`src/rtl/memb_readback.sv`:
```
// Read-side drain controller for memory B: walks addresses 0..DEPTH-1, reads each
// word through the memory's one-cycle read port and hands it out on a valid/ready stream.
module memb_readback #(
  parameter int DATA_W = 8,
  parameter int ADDR_W = 2,
  parameter int DEPTH  = 4
) (
  input  logic              clock,
  input  logic              reset,
  input  logic              start,
  output logic [ADDR_W-1:0] addrB,
  output logic              reB,
  input  logic [DATA_W-1:0] doutB,
  output logic [DATA_W-1:0] dout,
  output logic              dout_valid,
  input  logic              dout_ready,
  output logic              busy,
  output logic              done
);

  typedef enum logic [2:0] {
    IDLE,
    READ,
    WAIT,
    SEND,
    DONE
  } stateT;

  localparam logic [ADDR_W-1:0] LAST_ADDR = ADDR_W'(DEPTH - 1);

  stateT             state;
  stateT             nextState;
  logic [ADDR_W-1:0] wordCount;
  logic              accepted;

  assign accepted = (state == SEND) && dout_ready;

  always_ff @(posedge clock) begin
    if (reset) begin
      state <= IDLE;
    end else begin
      state <= nextState;
    end
  end

  always_comb begin
    nextState = state;
    case (state)
      IDLE: if (start) nextState = READ;
      READ: nextState = WAIT;
      WAIT: nextState = SEND;
      SEND: begin
        if (dout_ready) begin
          nextState = (wordCount == LAST_ADDR) ? DONE : READ;
        end
      end
      DONE:    nextState = IDLE;
      default: nextState = IDLE;
    endcase
  end

  // The counter is the read address; it only advances on an accepted non-final word,
  // so it never wraps within a transfer.
  always_ff @(posedge clock) begin
    if (reset) begin
      wordCount <= '0;
    end else if ((state == IDLE) && start) begin
      wordCount <= '0;
    end else if (accepted && (wordCount != LAST_ADDR)) begin
      wordCount <= wordCount + 1'b1;
    end
  end

  // Memory data is captured once, at the end of WAIT, and held through SEND.
  always_ff @(posedge clock) begin
    if (reset) begin
      dout <= '0;
    end else if (state == WAIT) begin
      dout <= doutB;
    end
  end

  always_comb begin
    reB        = 1'b0;
    dout_valid = 1'b0;
    busy       = 1'b1;
    done       = 1'b0;
    case (state)
      IDLE:    busy       = 1'b0;
      READ:    reB        = 1'b1;
      SEND:    dout_valid = 1'b1;
      DONE:    done       = 1'b1;
      default: ;
    endcase
  end

  assign addrB = wordCount;

endmodule

```
`config.mk`:
```
export PLATFORM = ihp-sg13g2
export DESIGN_NAME = memb_readback
export DESIGN_NICKNAME = d
export VERILOG_FILES = /design/src/rtl/memb_readback.sv
export SDC_FILE = /design/constraint.sdc
export NUM_CORES = 1
export LEC_CHECK = 0
export BUFFER_PORTS_ARGS = -buffer_cell sg13g2_buf_2
export CORE_AREA = 20 20 83 86
export DETAILED_ROUTE_END_ITERATION = 7
export DIE_AREA = 0 0 103 106
export PLACE_DENSITY = 0.61
export SYNTH_ARGS = -nofsm -noshare
export SYNTH_HDL_FRONTEND = slang
export SYNTH_SLANG_ARGS = --single-unit
```
`constraint.sdc`:
```
create_clock -name clock -period 2.3 [get_ports clock]
set_input_delay 0.23 -clock clock [delete_from_list [all_inputs] [get_ports clock]]
set_output_delay 0.23 -clock clock [all_outputs]
set_load 0.02 [all_outputs]
```
==> results <==
- The flow ran to the end, and the final reports show no timing, DRC or antenna violations.
- The die is between 100 and 150 um wide.
- Traced cell by cell, the critical path runs through nor2b_2 > buf_1 > and2_1 > buf_2.
- Gates resized during post-CTS repair numbered 0.
- The wire length on Metal3 is ~1100 um.
- After the last flow step, the layout net total stands at 121.
- The number of antenna violations at the first check in global routing is 0.
- The final period utilization is 54.1%.
- The design draws around 0.45 mW.
- The ratio of cells with drive above 1 in the final layout is 26.9%.
- The worst hold path belongs to the class in2reg.
- The number of buffers and inverters on the critical path is 2.
- The post-synthesis area per instance is 17.5 um^2.
- Including well taps, the total number of placed cells is 104.
- The critical-path maximum fanout is 7.
- For the final routed database, the setup TNS stands at 0 ps.
- Compared with the post-synthesis result, the final layout area differs by 27.8%.
- The floorplan step defined a core boundary enclosing 3770 um^2.
- The transition time at the pin with the least slew margin is 232 ps.
- The remaining max-slew budget at the tightest pin is about 91%.
- The tree is rooted in a sg13g2_buf_2.
- The class of the most critical setup path is reg2out.
- The summed area of non-filler cells in the final layout is approximately 1500 um^2.
- In the synthesized netlist, the number of instances is 67.
- 0 antenna diodes ended up in the layout.
- Counting the buffers created by CTS gives 3.
- The TritonCTS clock tree is built.
- The worst vdd rail ir drop is around 0.0019 V.
- The number of setup buffers added after CTS is 0.
- The number of warning messages in the yosys log is 1.
- The clock latency on the worst-skew pair is between 150 and 200 ps.
- The register area share after synthesis is 54.2%.
- No sink is reached through more buffers than the 2 on the longest clock path.
- STA classifies the critical path startpoint as a flop.
- The delay of the slowest critical-path stage is 260 ps.
- The initial standard-cell utilization of the core is 31.2%.
- The worst setup path is captured at an output pin.
- The max-cap check violation count is 0.
- Entering global routing, the biggest net connects 9 pins.
- The hold violation total from the final report is 0.
- The cell family contributing the most delay on the critical path is simple AND/OR/NAND/NOR gates.
- The row count is 16.
- The number of register bits inferred by synthesis is 13.
- The total iterations of the first detailed-routing run is 4.
- In this run the tool buffered the top-level ports with 25 buffer cells.
- Setup repair after global routing left no endpoint under its margin.
- The number of distinct library cells after synthesis is 20.
- The sum of Metal4 wire segment lengths after detailed routing is approximately 3 um.
- The total count of max-transition violations in the final report is 0.
- After detailed routing, the average wire length per cell comes to 22.7 um.
- The violation count after the first detailed-routing iteration is 41.
- The clock period could shrink to 1240 ps.
- The area of the mapped netlist is roughly 1200 um^2.
- The via count of the first global-routing pass is between 500 and 600.
- The leakage power total is 144 nW.
- The detailed-route vias per instance is 5.25.
- The floorplan die height is 106 um.
- The post-layout instance count excluding filler cells is 108.
- The standard cell with the maximum stage delay on the critical path is sg13g2_dfrbpq_1.
- For this run, the total global-route usage over all layers was measured as 3.31%.
- STA puts the critical path data arrival time at 1010 ps.
- The wire length of the first global-routing pass is around 3800 um.
- The final worst-path setup slack is 1060 ps.
- In this run the number of H-tree levels came out at 1.
- Across all layers, the routed design uses 567 vias.
- Summed over all layers, the routed wires come to between 2000 and 2500 um.
- The data required time of the worst path is 2070 ps.
- In the final routing, the length of wire on Metal2 measures 1370 um.
- The flow inserted 0 tap cells.
- The overall die area is around 11000 um^2.
- The number of max-fanout violations in the final report is 0.
- The worst setup slack after placement is 1270 ps.
- The area of placed instances is 1470 um^2.
- Counting every sink on the clock net gives 13.
- The number of remaining DRC errors is 0.
- Power spread over the standard cell area amounts to 300 nW/um^2.
- The maximum clock frequency is about 0.80 GHz.
- Clock-pin slew was measured on the worst setup and hold paths at roughly 70 ps.
- The routability congestion estimate from global placement is 0.526.
- The I/O pin count is 26.
- The number of nets still failing antenna checks after routing is 0.
- The wire-length estimate of the detail-placed layout is 2000 um.
- After global routing the overflow that remains totals 0.
- On the final layout, the worst clock skew is roughly 0.64 ps.
- The number of hold buffers added after cts is 0.
- The uppermost signal routing layer after detailed routing is Metal4.
- Setup violations remaining at the end of the flow were counted as 0.
## logic make-up after synthesis
logic type             share of synthesized area (%)
AOI/OAI and AO/OA                               15.9
buffers and inverters                           5.71
other                                          0.617
and+or+nand+nor                                 23.6
DFF                                             54.2
## path summary, 6_finish.rpt
check	to	cells after the start	slack [ps]	from
max	dout_valid	4	1060	state[1]$_SDFFE_PP0P_
min	dout[0]$_SDFFE_PP0P_	2	220	reset
max reg2reg	dout[2]$_SDFFE_PP0P_	4	1350	state[1]$_SDFFE_PP0P_
min reg2reg	dout[4]$_SDFFE_PP0P_	2	320	dout[4]$_SDFFE_PP0P_
## cell type report
type,instances,area (um^2)
fill,258,2270
sequential,13,637
multi-input combinational,46,464
timing repair buffer,30,263
tie,13,94.3
clock buffer,3,27.2
inverter,2,10.9
clock inverter,1,5.44
## power breakdown
group | internal, mW | switching (mW)
registers | 0.316 | 0.00479
clock network | 0.0276 | 0.0460
logic | 0.0245 | 0.0329
## through the flow
stage / hold slack (ps) / util, %
finish: 220 / 39.8
global route: 218 / 39.8
CTS: 216 / 39.8
detailed placement: 300 / 38.9
global placement: 295 / 38.9
floorplan: 288 / -
## cell usage after synthesis (all sizes together)
| cell | number | share of area [%] |
|---|---|---|
| nand2b | 2 | 1.5 |
| inv | 2 | 0.93 |
| nor4 | 1 | 0.93 |
| buf | 5 | 4.8 |
| a221oi | 1 | 1.2 |
| tiehi | 1 | 0.62 |
| nor3 | 4 | 3.1 |
| nor2b | 2 | 1.9 |
| and2 | 4 | 3.1 |
| a21oi | 9 | 6.9 |
| dfrbpq | 13 | 54 |
| nand4 | 2 | 1.9 |
| o21ai | 10 | 7.7 |
| nand3b | 8 | 8.6 |
| nor2 | 1 | 0.62 |
| and4 | 1 | 1.2 |
| nand3 | 1 | 0.77 |
## flip-flops by register name, indices dropped and copies added, names as in the netlist
signal	flops
dout	8
state	3
addrB	2
## cell usage in the layout (no fill, tap or decap), types with 2 or more instances in the layout
| master | synthesis | final |
|---|---|---|
| sg13g2_a21oi_1 | 9 | 9 |
| sg13g2_and2_1 | 4 | 4 |
| sg13g2_buf_1 | 2 | 5 |
| sg13g2_buf_2 | 2 | 28 |
| sg13g2_dfrbpq_1 | 13 | 13 |
| sg13g2_inv_1 | 2 | 3 |
| sg13g2_nand2b_1 | 2 | 2 |
| sg13g2_nand3b_1 | 8 | 8 |
| sg13g2_nand4_1 | 2 | 2 |
| sg13g2_nor3_1 | 4 | 4 |
| sg13g2_o21ai_1 | 10 | 10 |
| sg13g2_tiehi | 1 | 13 |
## layer usage
layer   global-route usage, %  vias up
Metal5                      0        -
Metal4                      0        0
Metal3                   5.04        2
Metal2                   8.78      246
Metal1                      -      319
No activity file was read; power rests on OpenSTA's default activity.
